===== config.mk =====
export PLATFORM = ihp-sg13g2
export DESIGN_NAME = life_step_engine
export DESIGN_NICKNAME = d
export VERILOG_FILES = /design/src/rtl/life_step_engine.sv
export SDC_FILE = /design/constraint.sdc
export NUM_CORES = 1
export LEC_CHECK = 0
export BUFFER_PORTS_ARGS = -buffer_cell sg13g2_buf_4
export CORE_MARGIN = 20
export CORE_UTILIZATION = 55
export DETAILED_ROUTE_END_ITERATION = 12
export MAX_ROUTING_LAYER = Metal4
export PLACE_DENSITY = 0.72
export RECOVER_POWER = 25
export SLEW_MARGIN = 20
export SYNTH_ARGS = -nofsm -noshare
export SYNTH_HDL_FRONTEND = slang
export SYNTH_SLANG_ARGS = --single-unit
export TNS_END_PERCENT = 5

===== constraint.sdc =====
create_clock -name clk -period 3.1 [get_ports clk]
set_input_delay 0.465 -clock clk [delete_from_list [all_inputs] [get_ports clk]]
set_output_delay 0.465 -clock clk [all_outputs]
set_load 0.02 [all_outputs]

===== src/rtl/life_step_engine.sv =====
// rtl/life_step_engine.sv - In-place Conway B3/S23 torus generation sequencer
//
// Advances a board held in HEIGHT external row registers by one generation
// per start request, using a 3-row sliding window (prev/cur/nxt) plus a saved
// copy of original row 0 so every row can be overwritten in place.
//
// Ports:
//   clk        rising-edge clock
//   reset      asynchronous, active-high
//   start      request one generation step (sampled only while idle)
//   rd_addr    row being read this cycle
//   rd_data    contents of row rd_addr, combinational
//   wr_addr    row being written this cycle
//   wr_data    next-state row (bit c = column c)
//   we         write strobe for row wr_addr
//   busy       high from the first prime cycle through the last row write
//   done       one-cycle pulse after the last row write
//   generation completed generations since reset (wraps)

module life_step_engine #(
    parameter int WIDTH  = 11,
    parameter int HEIGHT = 8,
    parameter int GEN_W  = 16
) (
    input  logic                      clk,
    input  logic                      reset,
    input  logic                      start,
    output logic [$clog2(HEIGHT)-1:0] rd_addr,
    input  logic [WIDTH-1:0]          rd_data,
    output logic [$clog2(HEIGHT)-1:0] wr_addr,
    output logic [WIDTH-1:0]          wr_data,
    output logic                      we,
    output logic                      busy,
    output logic                      done,
    output logic [GEN_W-1:0]          generation
);

    localparam int AW = $clog2(HEIGHT);

    typedef enum logic [2:0] {
        S_IDLE,
        S_PRIME0,
        S_PRIME1,
        S_PRIME2,
        S_STEP,
        S_DONE
    } state_t;

    state_t           state;
    state_t           state_nx;
    logic [AW-1:0]    row;
    logic [AW:0]      row_plus2;
    logic [WIDTH-1:0] prev;
    logic [WIDTH-1:0] cur;
    logic [WIDTH-1:0] nxt;
    logic [WIDTH-1:0] row0_save;
    logic [WIDTH-1:0] next_row;

    // One B3/S23 row update with column wrap-around.
    function automatic logic [WIDTH-1:0] life_row(
        input logic [WIDTH-1:0] p,
        input logic [WIDTH-1:0] c,
        input logic [WIDTH-1:0] n
    );
        logic [WIDTH-1:0] res;
        logic [3:0]       cnt;
        int               l;
        int               rr;
        res = '0;
        for (int i = 0; i < WIDTH; i++) begin
            l   = (i == 0) ? WIDTH - 1 : i - 1;
            rr  = (i == WIDTH - 1) ? 0 : i + 1;
            cnt = 4'(p[l]) + 4'(p[i]) + 4'(p[rr])
                + 4'(c[l])             + 4'(c[rr])
                + 4'(n[l]) + 4'(n[i]) + 4'(n[rr]);
            res[i] = (cnt == 4'd3) | (c[i] & (cnt == 4'd2));
        end
        return res;
    endfunction

    assign next_row  = life_row(prev, cur, nxt);
    assign row_plus2 = {1'b0, row} + (AW+1)'(2);

    always_ff @(posedge clk or posedge reset) begin
        if (reset) begin
            state      <= S_IDLE;
            row        <= '0;
            prev       <= '0;
            cur        <= '0;
            nxt        <= '0;
            row0_save  <= '0;
            generation <= '0;
        end else begin
            state <= state_nx;
            case (state)
                S_PRIME0: prev <= rd_data;
                S_PRIME1: begin
                    cur       <= rd_data;
                    row0_save <= rd_data;
                end
                S_PRIME2: begin
                    nxt <= rd_data;
                    row <= '0;
                end
                S_STEP: begin
                    prev <= cur;
                    cur  <= nxt;
                    // Row 0 was overwritten in the first STEP, so the wrap
                    // neighbour for the last row comes from the saved copy.
                    nxt  <= (row == AW'(HEIGHT - 2)) ? row0_save : rd_data;
                    row  <= row + 1'b1;
                end
                S_DONE: generation <= generation + 1'b1;
                default: ;
            endcase
        end
    end

    always_comb begin
        state_nx = state;
        rd_addr  = '0;
        wr_addr  = '0;
        wr_data  = '0;
        we       = 1'b0;
        busy     = 1'b0;
        done     = 1'b0;
        case (state)
            S_IDLE: begin
                if (start) state_nx = S_PRIME0;
            end
            S_PRIME0: begin
                busy     = 1'b1;
                rd_addr  = AW'(HEIGHT - 1);
                state_nx = S_PRIME1;
            end
            S_PRIME1: begin
                busy     = 1'b1;
                state_nx = S_PRIME2;
            end
            S_PRIME2: begin
                busy     = 1'b1;
                rd_addr  = AW'(1);
                state_nx = S_STEP;
            end
            S_STEP: begin
                busy    = 1'b1;
                we      = 1'b1;
                wr_addr = row;
                wr_data = next_row;
                if (row_plus2 < (AW+1)'(HEIGHT)) rd_addr = row_plus2[AW-1:0];
                if (row == AW'(HEIGHT - 1)) state_nx = S_DONE;
            end
            S_DONE: begin
                done     = 1'b1;
                state_nx = S_IDLE;
            end
            default: state_nx = S_IDLE;
        endcase
    end

endmodule


===== ihp-sg13g2_excerpts/config.mk =====
# From ihp-sg13g2/config.mk (excerpt)
# A value set with ?= is a default, which the design's own settings replace.
export DONT_USE_CELLS += \
sg13g2_lgcp_1 \
sg13g2_sighold \
sg13g2_slgcp_1 \
sg13g2_dfrbp_2
export IO_PLACER_V ?= Metal2
export IO_PLACER_H ?= Metal3
export MIN_ROUTING_LAYER    ?= Metal2
export MAX_ROUTING_LAYER    ?= Metal5

===== ihp-sg13g2_excerpts/tech.lef =====
# From ihp-sg13g2/lef/sg13g2_tech.lef (excerpt)
LAYER Metal2
  TYPE ROUTING ;
  DIRECTION VERTICAL ;
  PITCH 0.48 ;
  WIDTH 0.20 ;
END Metal2
LAYER Metal3
  TYPE ROUTING ;
  DIRECTION HORIZONTAL ;
  PITCH 0.42 ;
  WIDTH 0.20 ;
END Metal3
LAYER Metal4
  TYPE ROUTING ;
  DIRECTION VERTICAL ;
  PITCH 0.48 ;
  WIDTH 0.20 ;
END Metal4
LAYER Metal5
  TYPE ROUTING ;
  DIRECTION HORIZONTAL ;
  PITCH 0.42 ;
  WIDTH 0.20 ;
END Metal5
# From ihp-sg13g2/lef/sg13g2_stdcell.lef (excerpt)
SITE CoreSite
  CLASS CORE ;
  SIZE 0.48 BY 3.78 ;
END CoreSite

===== ihp-sg13g2_excerpts/setRC.tcl =====
# From ihp-sg13g2/setRC.tcl (excerpt)
# kohm/um and pF/um, for estimates until the routed wires are extracted.
set_layer_rc -layer Metal2 -resistance 2.53519E-03 -capacitance 1.69121E-04
set_layer_rc -layer Metal3 -resistance 1.54329E-03 -capacitance 1.82832E-04
set_layer_rc -layer Metal4 -resistance 6.31424E-04 -capacitance 1.66454E-04
set_layer_rc -layer Metal5 -resistance 6.84051E-04 -capacitance 8.57431E-05
set_wire_rc -signal -resistance 2.07259E-03 -capacitance 1.73072E-04
set_wire_rc -clock -resistance 2.48603E-03 -capacitance 1.44812E-04

===== ihp-sg13g2_excerpts/cells.lib =====
/* Excerpt of the cell library that the flow read, with its values unchanged. It holds, for a
   selection of cell families, the type with the most total area after synthesis of run 1. Some
   cells of the worst setup path after layout of run 1 are included. Delay tables are given for some
   arcs of that path, cut to the rows and columns near its slews and loads. Of an arc's conditions,
   only those that set its delay on the path are kept. Other cells, attributes and tables are
   omitted. */
/* ihp-sg13g2/lib/sg13g2_stdcell_typ_1p20V_25C.lib */
library (sg13g2_stdcell_typ_1p20V_25C) {
  delay_model : table_lookup;
  capacitive_load_unit (1,pf);
  leakage_power_unit : "1pW";
  time_unit : "1ns";
  voltage_unit : "1V";
  input_threshold_pct_fall : 50;
  input_threshold_pct_rise : 50;
  nom_temperature : 25;
  nom_voltage : 1.2;
  output_threshold_pct_fall : 50;
  output_threshold_pct_rise : 50;
  slew_lower_threshold_pct_fall : 20;
  slew_lower_threshold_pct_rise : 20;
  slew_upper_threshold_pct_fall : 80;
  slew_upper_threshold_pct_rise : 80;
  operating_conditions (sg13g2_stdcell_typ_1p20V_25C) {
    process : 1;
    temperature : 25;
    voltage : 1.2;
  }
  lu_table_template (TIMING_DELAY_7x7ds1) {
    variable_1 : input_net_transition;
    variable_2 : total_output_net_capacitance;
  }
  cell (sg13g2_a221oi_1) {
    area : 14.5152;
    pin (Y) {
      direction : "output";
      function : "!((A1*A2)+(B1*B2)+C1)";
      timing () {
        related_pin : "B2";
        timing_sense : negative_unate;
        timing_type : combinational;
        when : "(A1 * !A2 * B1 * !C1)";
        cell_rise (TIMING_DELAY_7x7ds1) {
          index_1 ("0.0186, 0.0966");
          index_2 ("0.001, 0.0234");
          values ( \
            "0.107336, 0.3069", \
            "0.136267, 0.33759" \
          );
        }
      }
    }
    pin (A1) {
      direction : "input";
      capacitance : 0.00296655;
    }
    pin (A2) {
      direction : "input";
      capacitance : 0.00300247;
    }
    pin (B1) {
      direction : "input";
      capacitance : 0.00292453;
    }
    pin (B2) {
      direction : "input";
      capacitance : 0.00302059;
    }
    pin (C1) {
      direction : "input";
      capacitance : 0.0028559;
    }
  }
  cell (sg13g2_and4_1) {
    area : 14.5152;
    pin (X) {
      direction : "output";
      function : "(A*B*C*D)";
      timing () {
        related_pin : "D";
        timing_sense : positive_unate;
        timing_type : combinational;
        cell_rise (TIMING_DELAY_7x7ds1) {
          index_1 ("0.0966, 0.174");
          index_2 ("0.001, 0.0234");
          values ( \
            "0.167619, 0.250848", \
            "0.188147, 0.272422" \
          );
        }
      }
    }
    pin (A) {
      direction : "input";
      capacitance : 0.00236977;
    }
    pin (B) {
      direction : "input";
      capacitance : 0.00249579;
    }
    pin (C) {
      direction : "input";
      capacitance : 0.00249119;
    }
    pin (D) {
      direction : "input";
      capacitance : 0.00249915;
    }
  }
  cell (sg13g2_dfrbpq_1) {
    area : 48.9888;
    cell_leakage_power : 510.516;
    pin (Q) {
      direction : "output";
      function : "IQ";
      timing () {
        related_pin : "CLK";
        timing_sense : non_unate;
        timing_type : rising_edge;
        cell_rise (TIMING_DELAY_7x7ds1) {
          index_1 ("0.0186, 0.0966, 0.174");
          index_2 ("0.0234, 0.039");
          values ( \
            "0.221556, 0.264872", \
            "0.259702, 0.303134", \
            "0.28525, 0.328671" \
          );
        }
      }
    }
    pin (CLK) {
      direction : "input";
      capacitance : 0.00276968;
    }
    pin (D) {
      direction : "input";
      capacitance : 0.00141962;
    }
    pin (RESET_B) {
      direction : "input";
      capacitance : 0.00508666;
    }
    ff (IQ,IQN) {
      clear : "RESET_B'";
      clocked_on : "CLK";
      next_state : "D";
    }
  }
  cell (sg13g2_mux2_1) {
    area : 18.144;
    cell_leakage_power : 246.339;
    pin (X) {
      direction : "output";
      function : "(!S*A0)+(S*A1)";
    }
    pin (A0) {
      direction : "input";
      capacitance : 0.00278055;
    }
    pin (A1) {
      direction : "input";
      capacitance : 0.00288461;
    }
    pin (S) {
      direction : "input";
      capacitance : 0.00505031;
    }
  }
  cell (sg13g2_nand2_1) {
    area : 7.2576;
    cell_leakage_power : 81.2456;
    pin (Y) {
      direction : "output";
      function : "!(A*B)";
    }
    pin (A) {
      direction : "input";
      capacitance : 0.00288593;
    }
    pin (B) {
      direction : "input";
      capacitance : 0.00297812;
    }
  }
  cell (sg13g2_o21ai_1) {
    area : 9.072;
    cell_leakage_power : 126.64;
    pin (Y) {
      direction : "output";
      function : "!((A1+A2)*B1)";
    }
    pin (A1) {
      direction : "input";
      capacitance : 0.00337155;
    }
    pin (A2) {
      direction : "input";
      capacitance : 0.0033406;
    }
    pin (B1) {
      direction : "input";
      capacitance : 0.00320963;
    }
  }
  cell (sg13g2_xnor2_1) {
    area : 14.5152;
    cell_leakage_power : 194.767;
    pin (Y) {
      direction : "output";
      function : "!(A^B)";
      timing () {
        related_pin : "B";
        timing_sense : non_unate;
        timing_type : combinational;
        cell_rise (TIMING_DELAY_7x7ds1) {
          index_1 ("0.0966, 0.174, 0.3294, 0.6408");
          index_2 ("0.001, 0.0234, 0.039, 0.0648");
          values ( \
            "0.0754391, 0.216223, 0.306536, 0.455278", \
            "0.0931871, 0.250497, 0.341779, 0.490536", \
            "0.117208, 0.310498, 0.410206, 0.56315", \
            "0.149833, 0.402467, 0.524303, 0.697577" \
          );
        }
      }
    }
    pin (A) {
      direction : "input";
      capacitance : 0.00562179;
    }
    pin (B) {
      direction : "input";
      capacitance : 0.00508831;
    }
  }
}

# [Yosys cells after proc, flatten, opt, wreduce, memory -nomap -nowiden]
# Cells that the tools add are included.
[word_totals] ff_bits=66
[op_classes] addsub=80 order_cmp=1 eq_ne=31 mux=15 bitwise_logic=22 reduce_logical=6
[ops] op="$add A4 B1 Y4" count=44
[ops] op="$eq A4 B2 Y1 const B" count=22
[ops] op="$pmux W11 S2" count=3
[ops] op="$add A3 B1 Y4" count=11
[ops] op="$add A2 B1 Y3" count=11
[ops] op="$add A1 B1 Y2" count=11
[ops] op="$mux W11" count=2
[ops] op="$add A16 B1 Y16 const B" count=1
[ops] op="$pmux W3 S5" count=1
[ops] op="$eq A3 B3 Y1 const B" count=4
[ops] op="$mux W3" count=4
[ops] op="$and A1 B1 Y1" count=11
[ops] op="$or A1 B1 Y1" count=11
[ops] op="$pmux W3 S3" count=1
[ops] op="$eq A3 B2 Y1 const B" count=2
[ops] op="$pmux W3 S2" count=1
[ops] op="$reduce_bool A2 Y1" count=3
[ops] op="$add A3 B2 Y4 const B" count=1
[ops] op="$lt A4 B4 Y1 const B" count=1
[ops] op="$ne A2 B2 Y1 const B" count=2
[ops] op="$reduce_or A4 Y1" count=1
[ops] op="$add A3 B1 Y3 const B" count=1
[ops] op="$eq A3 B1 Y1 const B" count=1
[ops] op="$logic_not A3 Y1" count=1
[ops] op="other kinds (2)" count=4

# [Logic depth before layout (Yosys ltp)]
# Gate-level depths: netlist of run 1.
[logic_depth] ltp_word=11 ltp_mapped=10 depth_no_buf=7

# [Worst setup path after synthesis of run 1]
# No wires, ideal clock.
[synth_path] path_kind="register to output" startpoint="reg nxt[1]" endpoint="out wr_data[2]" arrival_ns=1.507 slack_ns=1.128 path_stages_with_launch=8 n_path_buf=1 cell_sequence="dfrbpq_1 > buf_16 > xnor2_1 > xnor2_1 > mux2_1 > a21o_1 > a221oi_1 > and4_1"
[synth_between] elab_chain_len=7
[synth_rtl] element="start, declared" line="55" source="logic [WIDTH-1:0] nxt;"
[synth_rtl] element="start signal, assigned" line="102" source="nxt <= rd_data;"
[synth_rtl] element="start signal, assigned" line="110" source="nxt <= (row == AW'(HEIGHT - 2)) ? row0_save : rd_data;"
[synth_rtl] element="$add A4 B1 Y4 (*) (3 in a row)" line="75" source="+ 4'(n[l]) + 4'(n[i]) + 4'(n[rr]);"
[synth_rtl] element="$eq A4 B2 Y1" line="76" source="res[i] = (cnt == 4'd3) | (c[i] & (cnt == 4'd2));"
[synth_rtl] element="$and A1 B1 Y1" line="76"
[synth_rtl] element="$or A1 B1 Y1 (*)" line="76"
[synth_rtl] element="$mux W11 (*)" line="127" source="case (state)"
[synth_rtl] element="end, declared" line="31" source="output logic [WIDTH-1:0] wr_data,"
# Every way passes the cells marked *; elsewhere a longest branch is shown, timed or not.

# [Final worst setup path of run 1]
[layout_path] startpoint="reg prev[1]" endpoint="out wr_data[2]"
[layout_between] elab_chain_len=11
[layout_rtl] element="start, declared" line="53" source="logic [WIDTH-1:0] prev;"
[layout_rtl] element="start signal, assigned" line="96" source="S_PRIME0: prev <= rd_data;"
[layout_rtl] element="start signal, assigned" line="106" source="prev <= cur;"
[layout_rtl] element="$add A1 B1 Y2 (*)" line="73" source="cnt = 4'(p[l]) + 4'(p[i]) + 4'(p[rr])"
[layout_rtl] element="$add A2 B1 Y3 (*)" line="73"
[layout_rtl] element="$add A3 B1 Y4 (*)" line="74" source="+ 4'(c[l]) + 4'(c[rr])"
[layout_rtl] element="$add A4 B1 Y4 (*)" line="74"
[layout_rtl] element="$add A4 B1 Y4 (*) (3 in a row)" line="75"
[layout_rtl] element="$eq A4 B2 Y1" line="76"
[layout_rtl] element="$and A1 B1 Y1" line="76"
[layout_rtl] element="$or A1 B1 Y1 (*)" line="76"
[layout_rtl] element="$mux W11 (*)" line="127"
# Marked as above.

# [Use of the excerpt's cells after synthesis of run 1]
[synth_cell_usage] cell_type="dfrbpq_1" count=66 area_um2=3233.3
[synth_cell_usage] cell_type="mux2_1" count=50 area_um2=907.2
[synth_cell_usage] cell_type="xnor2_1" count=51 area_um2=740.3
[synth_cell_usage] cell_type="nand2_1" count=92 area_um2=667.7
[synth_cell_usage] cell_type="o21ai_1" count=57 area_um2=517.1
[synth_cell_usage] cell_type="a221oi_1" count=28 area_um2=406.4
[synth_cell_usage] cell_type="and4_1" count=8 area_um2=116.1
[synth_cell_usage] cell_type="types not in the excerpt (25)" count=375 area_um2=3435.6
[synth_cell_usage] cell_type="all cells" count=727 area_um2=10023.7

# [Cell delays on the worst setup path of the routed design of run 1]
# Loads are pin plus wire capacitance. Wire resistance can move a delay away from a plain table lookup.
[layout_path_start] path_kind="register to output" launch_clk_at_ns=0.3256
[layout_arcs] cell_type="dfrbpq_1" arc="CLK to Q" edges="rise to rise" wire_delay_in_ns=0.0000 in_slew_ns=0.0350 fanout=7 load_pF=0.0320 arc_delay_ns=0.2532 t_out_ns=0.5788
[layout_arcs] cell_type="xnor2_1" arc="B to Y" edges="rise to rise" wire_delay_in_ns=0.0001 in_slew_ns=0.1350 fanout=6 load_pF=0.0315 arc_delay_ns=0.2801 t_out_ns=0.8591
[layout_arcs] cell_type="xnor2_1" arc="B to Y" edges="rise to rise" wire_delay_in_ns=0.0002 in_slew_ns=0.2834 fanout=6 load_pF=0.0451 arc_delay_ns=0.4255 t_out_ns=1.2848
[layout_arcs] cell_type="mux2_1" arc="S to X" edges="rise to fall" wire_delay_in_ns=0.0002 in_slew_ns=0.4065 fanout=3 load_pF=0.0120 arc_delay_ns=0.2672 t_out_ns=1.5521
[layout_arcs] cell_type="a21o_1" arc="A2 to X" edges="fall to fall" wire_delay_in_ns=0.0001 in_slew_ns=0.0604 fanout=2 load_pF=0.0089 arc_delay_ns=0.1400 t_out_ns=1.6923
[layout_arcs] cell_type="a221oi_1" arc="B2 to Y" edges="fall to rise" wire_delay_in_ns=0.0001 in_slew_ns=0.0434 fanout=1 load_pF=0.0036 arc_delay_ns=0.1397 t_out_ns=1.8321
[layout_arcs] cell_type="and4_1" arc="D to X" edges="rise to rise" wire_delay_in_ns=0.0000 in_slew_ns=0.1141 fanout=1 load_pF=0.0112 arc_delay_ns=0.2102 t_out_ns=2.0423
[layout_arcs] cell_type="buf_4" arc="A to X" edges="rise to rise" wire_delay_in_ns=0.0003 in_slew_ns=0.0685 fanout=1 load_pF=0.0227 arc_delay_ns=0.1153 t_out_ns=2.1580
[layout_path_end] arrival_ns=2.1583 required_ns=2.6350 slack_ns=0.4767

==> results by group, run 1 <==
Run
  • Max cap viols: 0

Outcome
  • Outcome: finished, violations left
  • Failing checks: fanout limit

Logic synthesis
  • Yosys top cell by area: dfrbpq_1
  • Unique masters post-synth: 32
  • Most common cell in the netlist: nand2_1
  • Yosys synthesis warning count: 1
  • Share of the yosys chip area belonging to registers: 32.3%
  • Top post-synthesis cells by area: dfrbpq_1, mux2_1, xnor2_1
  • Commonest register cell after synthesis: dfrbpq_1
  • Syn Nets: 741
  • Post-Syn Instances: 727
  • Avg Cell Area, Syn: 13.8 um^2
  • Mapped Area: 0.0100 mm^2
  • Synthesized flop and latch total: 66
  • Area share of the largest cell type after synthesis: 32.3%
  • Most instantiated cells after synthesis: nand2_1, dfrbpq_1, o21ai_1

CTS
  • CTS Buf Count: 17
  • Clk root buf: buf_4
  • Post-CTS Resized: 0
  • CTS H-tree depth: 4
  • CTS tree: built
  • Clock sink count: 66
  • Post-CTS setup buffer count: 0
  • Hold_buf cts: 0
  • Clock-pin slew on the worst setup and hold paths: 0.03 ns
  • Clock latency at the later pin of the worst-skew pair: 0.33 ns
  • CTS Buffer Depth: 2

Routing
  • WL Metal2: 10600 um
  • Wire per inst: 24.3 um
  • Router iterations before antenna repair: 5
  • DR WL Metal4: 935 um
  • Post-route ant nets: 0
  • Drt initial violations: 341
  • Vias/cell: 6.51
  • Vias: 5174
  • Metal3 WL: 7850 um
  • DRC Markers: 0
  • Final wirelength: 19300 um

Worst setup path
  • Critical path endpoint category: primary output
  • Crit path from: prev[1]$_DFFE_PP0P_
  • Crit path kind: register to primary output
  • RR Startpoint: state[2]$_DFFE_PP0P_
  • Data arrival, critical path: 2.16 ns
  • Crit start category: register
  • Crit-path max FO: 7
  • CP required: 2.63 ns

Timing
  • Final setup viols: 0
  • RSZ-0062 raised after global routing: false
  • Setup_tns: 0 ns
  • Max-slew violation count: 0
  • Final Hold Fails: 0
  • Period utilization: 84.6%
  • Min cycle time layout: 2.62 ns
  • Worst-margin pin slew: 0.540 ns
  • Max-fanout violation count: 1
  • Relative slew slack: 78.5%
  • Fmax: 0.381 GHz
  • Final Skew: 0.00752 ns

Global route
  • Vias in the first global route: 5034
  • Largest net degree at the start of global routing: 17
  • Grt ovf: 0
  • All-Layer GR Usage: 12.0%
  • First-pass GRT wire length: 31700 um
  • Initial antenna violation count: 0

Floorplan
  • Initial Util: 56.4%
  • Core area: 0.0178 mm^2
  • Row Count: 35
  • # Taps: 0
  • Die Span X: 175 um
  • Die ar.: 0.0306 mm^2
  • IO Pins: 50
  • Die H: 175 um

Cells and area
  • Area Overhead vs Synth: 9.74%
  • Non-Filler Instances: 795
  • Diodes inserted: 0
  • Layout Nets: 797
  • Ratio of cells with drive above 1 in the final layout: 8.81%
  • Final Util: 61.9%
  • Fillers: 953
  • Design area: 0.0110 mm^2

Min path
  • HP Class: register to register
  • Min-delay src: generation[15]$_DFFE_PP0P_

Placement
  • Post-DP HPWL: 15100 um
  • IO Port Bufs: 49
  • Final GP Congestion: 0.613
  • DP Cell Count: 764
  • Placed Area: 0.0105 mm^2
[stage by stage]
step	hold WS (ns)	worst slack [ns]
4_1_cts	0.280	0.479
2_1_floorplan	0.299	1.13
3_3_place_gp	0.269	0.956
6_report	0.277	0.477
3_5_place_dp	0.271	0.848
5_1_grt	0.302	0.322
[metal layers]
metal | global-route usage, % | vias to the layer above | share of wire [%]
Metal1 | - | 2666 | -
Metal2 | 23.3 | 2309 | 55
Metal3 | 12.3 | 199 | 41
Metal4 | 0.103 | 0 | 4.8
Metal5 | - | - | 0
[cell type report]
type                       count  area, um^2  share of cell area, %
sequential                    66        3230                   29.4
clock buffer                  17         392                   3.56
timing repair buffer         106        1120                   10.2
multi-input combinational    556        5980                   54.3
clock inverter                14        76.2                  0.693
inverter                      36         196                   1.78
[worst max-delay path, stage by stage (launching register included)]
cell	delay (ns)
dfrbpq_1	0.25
xnor2_1	0.28
xnor2_1	0.43
mux2_1	0.27
a21o_1	0.14
a221oi_1	0.14
and4_1	0.21
buf_4	0.12
[cells by family after synthesis]
| group | share of synthesized area, % |
|---|---|
| AO/OA/AOI/OAI | 13.9 |
| XOR/XNOR | 8.69 |
| buffers and inverters | 8.11 |
| flip-flops | 32.3 |
| multiplexers | 9.05 |
| AND/OR/NAND/NOR | 28.0 |
[registers in the layout, summed over array words and instances, names as in the netlist]
register,count
prev,11
row,3
row0_save,11
generation,16
cur,11
state,3
nxt,11
[path summary, 6_finish.rpt]
| path | to | slack (ns) | cells past startpoint |
|---|---|---|---|
| hold / removal | generation[15]$_DFFE_PP0P_ | 0.28 | 1 |
| min in group asynchronous | row0_save[2]$_DFFE_PP0P_ | 0.62 | 2 |
| setup reg to reg | cur[5]$_DFFE_PP0P_ | 1.09 | 10 |
| setup / recovery | wr_data[2] | 0.48 | 7 |
| hold reg to reg | generation[15]$_DFFE_PP0P_ | 0.28 | 1 |
| max in group asynchronous | generation[8]$_DFFE_PP0P_ | 1.68 | 5 |
[cells in the final DEF (no fill, tap or decap)]
cell type,n
or3_1,2
nor2b_1,14
inv_1,50
and4_1,8
and3_2,1
o21ai_1,57
nor2_2,2
buf_8,16
buf_1,57
nor4_1,1
nand4_1,14
a21o_1,3
a21oi_1,21
nand2b_1,19
and2_1,36
nor2_1,53
a221oi_1,28
nand2_1,92
dlygate4sd2_1,1
nand3_1,10
dfrbpq_1,66
buf_4,49
mux2_1,50
nand3b_1,2
nor4_2,2
or4_1,11
nor3_1,23
and3_1,10
xnor2_1,51
or2_1,15
a22oi_1,22
xor2_1,9
Power of run 1 is not shown: default switching activity piles up to over one toggle a cycle in this logic, so the estimate is an artifact.
==> run 2: changes to the inputs <==
==> constraint.sdc (replaced) <==
create_clock -name clk -period 2.51 [get_ports clk]
set_input_delay 0.3765 -clock clk [delete_from_list [all_inputs] [get_ports clk]]
set_output_delay 0.3765 -clock clk [all_outputs]
set_load 0.02 [all_outputs]
==> run 2 against run 1 <==
The run still ends with fanout limit unresolved. Die area unchanged. Worst setup slack worse by 0.37 ns. Routed wire length increased by 0.93%. Design area up 0.74%. Flip-flop and latch count unchanged. Clock-buffer cell count is the same. First-iteration DRC count up 10%. Register-to-register slack worse by 0.29 ns. Non-clock buffer count increased by 8.
==> results by group, run 2 (synthesized netlist as in run 1, its figures left out) <==
Timing
  • Min cycle time layout: 2.40 ns
  • Final worst setup slack: 0.111 ns
  • Relative slew slack: 83.5%
  • Final Hold Fails: 0
  • Period utilization: 95.6%
  • RSZ-0062 raised after global routing: true
  • Fmax: 0.417 GHz
  • Worst hold slack: 0.248 ns
  • Setup_tns: 0 ns
  • Worst-margin pin slew: 0.413 ns
  • Max-fanout violation count: 1
  • Final setup viols: 0
  • Max-slew violation count: 0
  • Final Skew: 0.00334 ns

Cells and area
  • Register name with the most flops: generation
  • Largest register FFs: 16
  • Most frequent cells in the layout: nand2_1, dfrbpq_1, buf_1, o21ai_1, nor2_1
  • Diodes inserted: 0
  • Area Overhead vs Synth: 10.6%
  • Fillers: 944
  • Ratio of cells with drive above 1 in the final layout: 9.34%
  • Most common cell after layout, fill and taps aside: nand2_1
  • Layout Nets: 805

Routing
  • Metal3 WL: 7960 um
  • WL Metal2: 10600 um
  • Vias/cell: 6.61
  • DR WL Metal4: 958 um
  • DRC Markers: 0
  • Drt initial violations: 376
  • Wire per inst: 24.3 um
  • Final wirelength: 19500 um
  • Post-route ant nets: 0
  • Vias: 5305
  • Router iterations before antenna repair: 5

Floorplan
  • Die Span X: 175 um
  • # Taps: 0
  • Die ar.: 0.0306 mm^2
  • Row Count: 35
  • IO Pins: 50
  • Initial Util: 56.4%
  • Core area: 0.0178 mm^2
  • Die H: 175 um

Global route
  • Vias in the first global route: 5134
  • All-Layer GR Usage: 12.1%
  • Grt ovf: 0
  • Largest net degree at the start of global routing: 17
  • Initial antenna violation count: 0
  • First-pass GRT wire length: 32100 um

Worst setup path
  • R2R setup slack: 0.80 ns
  • CP Cell Sequence: xnor2_1 > xnor2_1 > xnor2_1 > or3_1 > nand4_1 > nor4_2 > buf_4
  • R2R Path End: nxt[6]$_DFFE_PP0P_
  • Crit-path max cell delay: 0.40 ns
  • Critical path endpoint category: primary output
  • Data arrival, critical path: 2.02 ns
  • Crit path kind: register to primary output
  • FF-to-FF path depth: 9
  • Crit start category: register
  • CP required: 2.13 ns
  • RR Startpoint: state[2]$_DFFE_PP0P_
  • Slowest-stage cell, CP: xnor2_1
  • Crit path from: prev[1]$_DFFE_PP0P_
  • Crit-path max FO: 8
  • Most frequent CP cell: xnor2_1

CTS
  • Clock-pin slew on the worst setup and hold paths: 0.03 ns
  • CTS H-tree depth: 4
  • CTS tree: built
  • Clock sink count: 66
  • Clk root buf: buf_4
  • Hold_buf cts: 0
  • Clock latency at the later pin of the worst-skew pair: 0.33 ns
  • CTS Buffer Depth: 2
  • CTS Buf Count: 17

Run
  • Max cap viols: 0

Min path
  • Min-delay src: rd_data[1]
  • Hold depth: 2
  • HP Class: input pin to register
  • End of the worst hold path: row0_save[1]$_DFFE_PP0P_

Placement
  • IO Port Bufs: 49
  • Post-DP HPWL: 15200 um
  • Post-Place Setup Slack: 0.383 ns
  • Final GP Congestion: 0.611

Outcome
  • Failing checks: fanout limit
  • Outcome: finished, violations left
==> run 2: timing repair <==
action                                  CTS  global route
pin swaps                                 1             9
resized for setup                         0             2
endpoints found under the setup margin    1             5
setup buffers                             0             3
==> run 2: worst max path at each step <==
stage	cells after the start	end	slack, ns
after global placement	7	wr_data[10]	0.49
after CTS	7	wr_data[10]	0.007
final	7	wr_data[0]	0.11
after floorplan	7	wr_data[2]	0.63
after global routing	7	wr_data[3]	-0.01
after detailed placement	7	wr_data[10]	0.38
==> run 2: per-stage QoR <==
step	std cells	utilization, %	area, um^2
floorplan	727	-	10000
global placement	769	59.6	10600
detailed placement	769	59.6	10600
CTS	800	62.2	11100
global route	803	62.3	11100
finish	803	62.3	11100
==> run 2: critical path, delay by kind of cell, from the launching register on <==
| family | cells | cell delay (ns) |
|---|---|---|
| xor+xnor | 3 | 0.85 |
| simple gates | 3 | 0.46 |
| flops | 1 | 0.23 |
| buf+inv | 1 | 0.15 |
==> run 2: layout make-up <==
cell class	instances	area [um^2]	area share, %
Inverter	36	196	1.77
Timing Repair Buffer	114	1200	10.9
Clock buffer	17	392	3.54
Sequential cell	66	3240	29.2
Multi-Input combinational cell	556	5980	53.9
Clock inverter	14	76.2	0.688
==> run 2: layer usage <==
| layer | part of all wire (%) | global-route usage, % |
|---|---|---|
| Metal2 | 54 | 23.7 |
| Metal3 | 41 | 12.5 |
| Metal4 | 4.9 | 0.0885 |
| Metal5 | 0 | - |
Power of run 2 is left out for the same reason.
==> run 3: changes to the inputs <==
--- a/config.mk
+++ b/config.mk
@@ -6,6 +6,7 @@
 export NUM_CORES = 1
 export LEC_CHECK = 0
 export BUFFER_PORTS_ARGS = -buffer_cell sg13g2_buf_4
+export CORE_ASPECT_RATIO = 2
 export CORE_MARGIN = 20
 export CORE_UTILIZATION = 55
 export DETAILED_ROUTE_END_ITERATION = 12
==> constraint.sdc (replaced) <==
create_clock -name clk -period 3 [get_ports clk]
set_input_delay 0.45 -clock clk [delete_from_list [all_inputs] [get_ports clk]]
set_output_delay 0.45 -clock clk [all_outputs]
set_load 0.02 [all_outputs]
==> run 3 against run 2 <==
The run still ends with fanout limit unresolved. Flip-flop and latch count did not move. Largest cell class unchanged. Clock skew decreased by 0.0016 ns. Hold slack gained 0.026 ns. Non-clock buffer count decreased by 7. Critical path depth unchanged. Design area up 2.2%. Worst setup slack improved by 0.33 ns. Critical path type unchanged. Utilization is 2.0 points higher. Cell count fell by 0.87%. Die area grew 2.1%.
==> results by group, run 3 (synthesized netlist as in run 1, its figures left out) <==
Outcome
  • Outcome: finished, violations left
  • Failing checks: fanout limit

Worst setup path
  • Data arrival, critical path: 2.11 ns
  • Slowest-stage cell, CP: xnor2_1
  • Buf+Inv Stages, Crit Path: 1
  • Worst path top cell family by delay: XOR/XNOR gates
  • CP required: 2.55 ns
  • Crit-path max cell delay: 0.47 ns
  • Crit path kind: register to primary output
  • Crit-path max FO: 7
  • CP Cell Sequence: xnor2_1 > xnor2_1 > mux2_1 > a21o_1 > a221oi_1 > and4_1 > buf_4
  • Crit start category: register
  • Critical path endpoint category: primary output
  • Most frequent CP cell: xnor2_1

Routing
  • Final wirelength: 20500 um
  • Post-route ant nets: 0
  • Wire per inst: 25.7 um
  • DRC Markers: 0
  • Vias/cell: 6.75
  • Router iterations before antenna repair: 5
  • Drt initial violations: 338
  • Vias: 5374

Placement
  • IO Port Bufs: 49
  • Post-Place Setup Slack: 0.769 ns
  • Final GP Congestion: 0.661
  • DP Cell Count: 765
  • Post-DP HPWL: 16200 um

CTS
  • Clock sink count: 66
  • CTS H-tree depth: 4
  • Clock-pin slew on the worst setup and hold paths: 0.03 ns
  • Post-CTS setup buffer count: 0
  • Hold_buf cts: 0
  • Clk root buf: buf_8
  • CTS tree: built
  • Post-CTS Resized: 0
  • CTS Buffer Depth: 2
  • CTS Buf Count: 17
  • Clock latency at the later pin of the worst-skew pair: 0.29 ns

Floorplan
  • Core area: 0.0176 mm^2
  • # Taps: 0
  • Die H: 231 um
  • IO Pins: 50
  • Row Count: 49
  • Die ar.: 0.0313 mm^2
  • Die Span X: 135 um
  • Initial Util: 56.9%

Cells and area
  • Most frequent cells in the layout: nand2_1, dfrbpq_1, buf_1, o21ai_1, nor2_1
  • Layout Nets: 798
  • Non-Filler Instances: 796
  • Diodes inserted: 0
  • Register name with the most flops: generation
  • Area Overhead vs Synth: 13.0%
  • Largest register FFs: 16
  • Ratio of cells with drive above 1 in the final layout: 8.17%
  • Fillers: 937
  • Most common cell after layout, fill and taps aside: nand2_1

Global route
  • Initial antenna violation count: 0
  • First-pass GRT wire length: 32600 um
  • Largest net degree at the start of global routing: 17
  • Grt ovf: 0
  • All-Layer GR Usage: 12.5%
  • Vias in the first global route: 4951

Timing
  • Setup_tns: 0 ns
  • Relative slew slack: 80.8%
  • Final Hold Fails: 0
  • Min cycle time layout: 2.56 ns
  • Fmax: 0.391 GHz
  • Worst-margin pin slew: 0.481 ns
  • RSZ-0062 raised after global routing: false
  • Final worst setup slack: 0.440 ns
  • Period utilization: 85.3%
  • Final setup viols: 0
  • Max-fanout violation count: 1
  • Max-slew violation count: 0
  • Final Skew: 0.00177 ns

Min path
  • HP Class: register to register

Run
  • Max cap viols: 0
-- run 3: area by class of cell --
cell class | count | area, um^2 | area share, %
multi-input cells | 556 | 5980 | 52.8
flip-flops and latches | 66 | 3230 | 28.5
repair buffers | 107 | 1100 | 9.67
clock buffers | 17 | 749 | 6.61
inverters | 36 | 196 | 1.73
clock inverters | 14 | 76.2 | 0.673
-- run 3: final timing paths --
path,start,endpoint,slack [ns],cells after the start
hold / removal,generation[15]$_DFFE_PP0P_,generation[15]$_DFFE_PP0P_,0.27,1
max in group asynchronous,reset,prev[6]$_DFFE_PP0P_,1.58,5
hold reg to reg,generation[15]$_DFFE_PP0P_,generation[15]$_DFFE_PP0P_,0.27,1
min in group asynchronous,reset,generation[3]$_DFFE_PP0P_,0.68,2
setup reg to reg,state[2]$_DFFE_PP0P_,nxt[9]$_DFFE_PP0P_,0.94,10
setup / recovery,prev[1]$_DFFE_PP0P_,wr_data[2],0.44,7
-- run 3: stage by stage --
| step | cell area [um^2] | hold slack [ns] | util, % |
|---|---|---|---|
| 6_report | 11300 | 0.273 | 64.4 |
| 5_1_grt | 11300 | 0.292 | 64.4 |
| 4_1_cts | 11400 | 0.284 | 64.6 |
| 3_5_place_dp | 10500 | 0.274 | 59.9 |
| 3_3_place_gp | 10500 | 0.272 | 59.9 |
| 2_1_floorplan | 10000 | 0.299 | - |
-- run 3: routing by layer --
metal	wire length (um)	GRT usage [%]	vias to the layer above
Metal4	1480	0.985	0
Metal2	11600	25.8	2452
Metal5	0	-	-
Metal3	7410	11.1	246
Metal1	-	-	2676
-- run 3: worst register-to-register path, delay by kind of cell, from the launching register on --
| family | cells | stage delay [ns] |
|---|---|---|
| buf+inv | 5 | 0.94 |
| simple gates | 3 | 0.58 |
| flops | 1 | 0.21 |
| compound gates | 2 | 0.19 |
Power of run 3 is left out for the same reason.
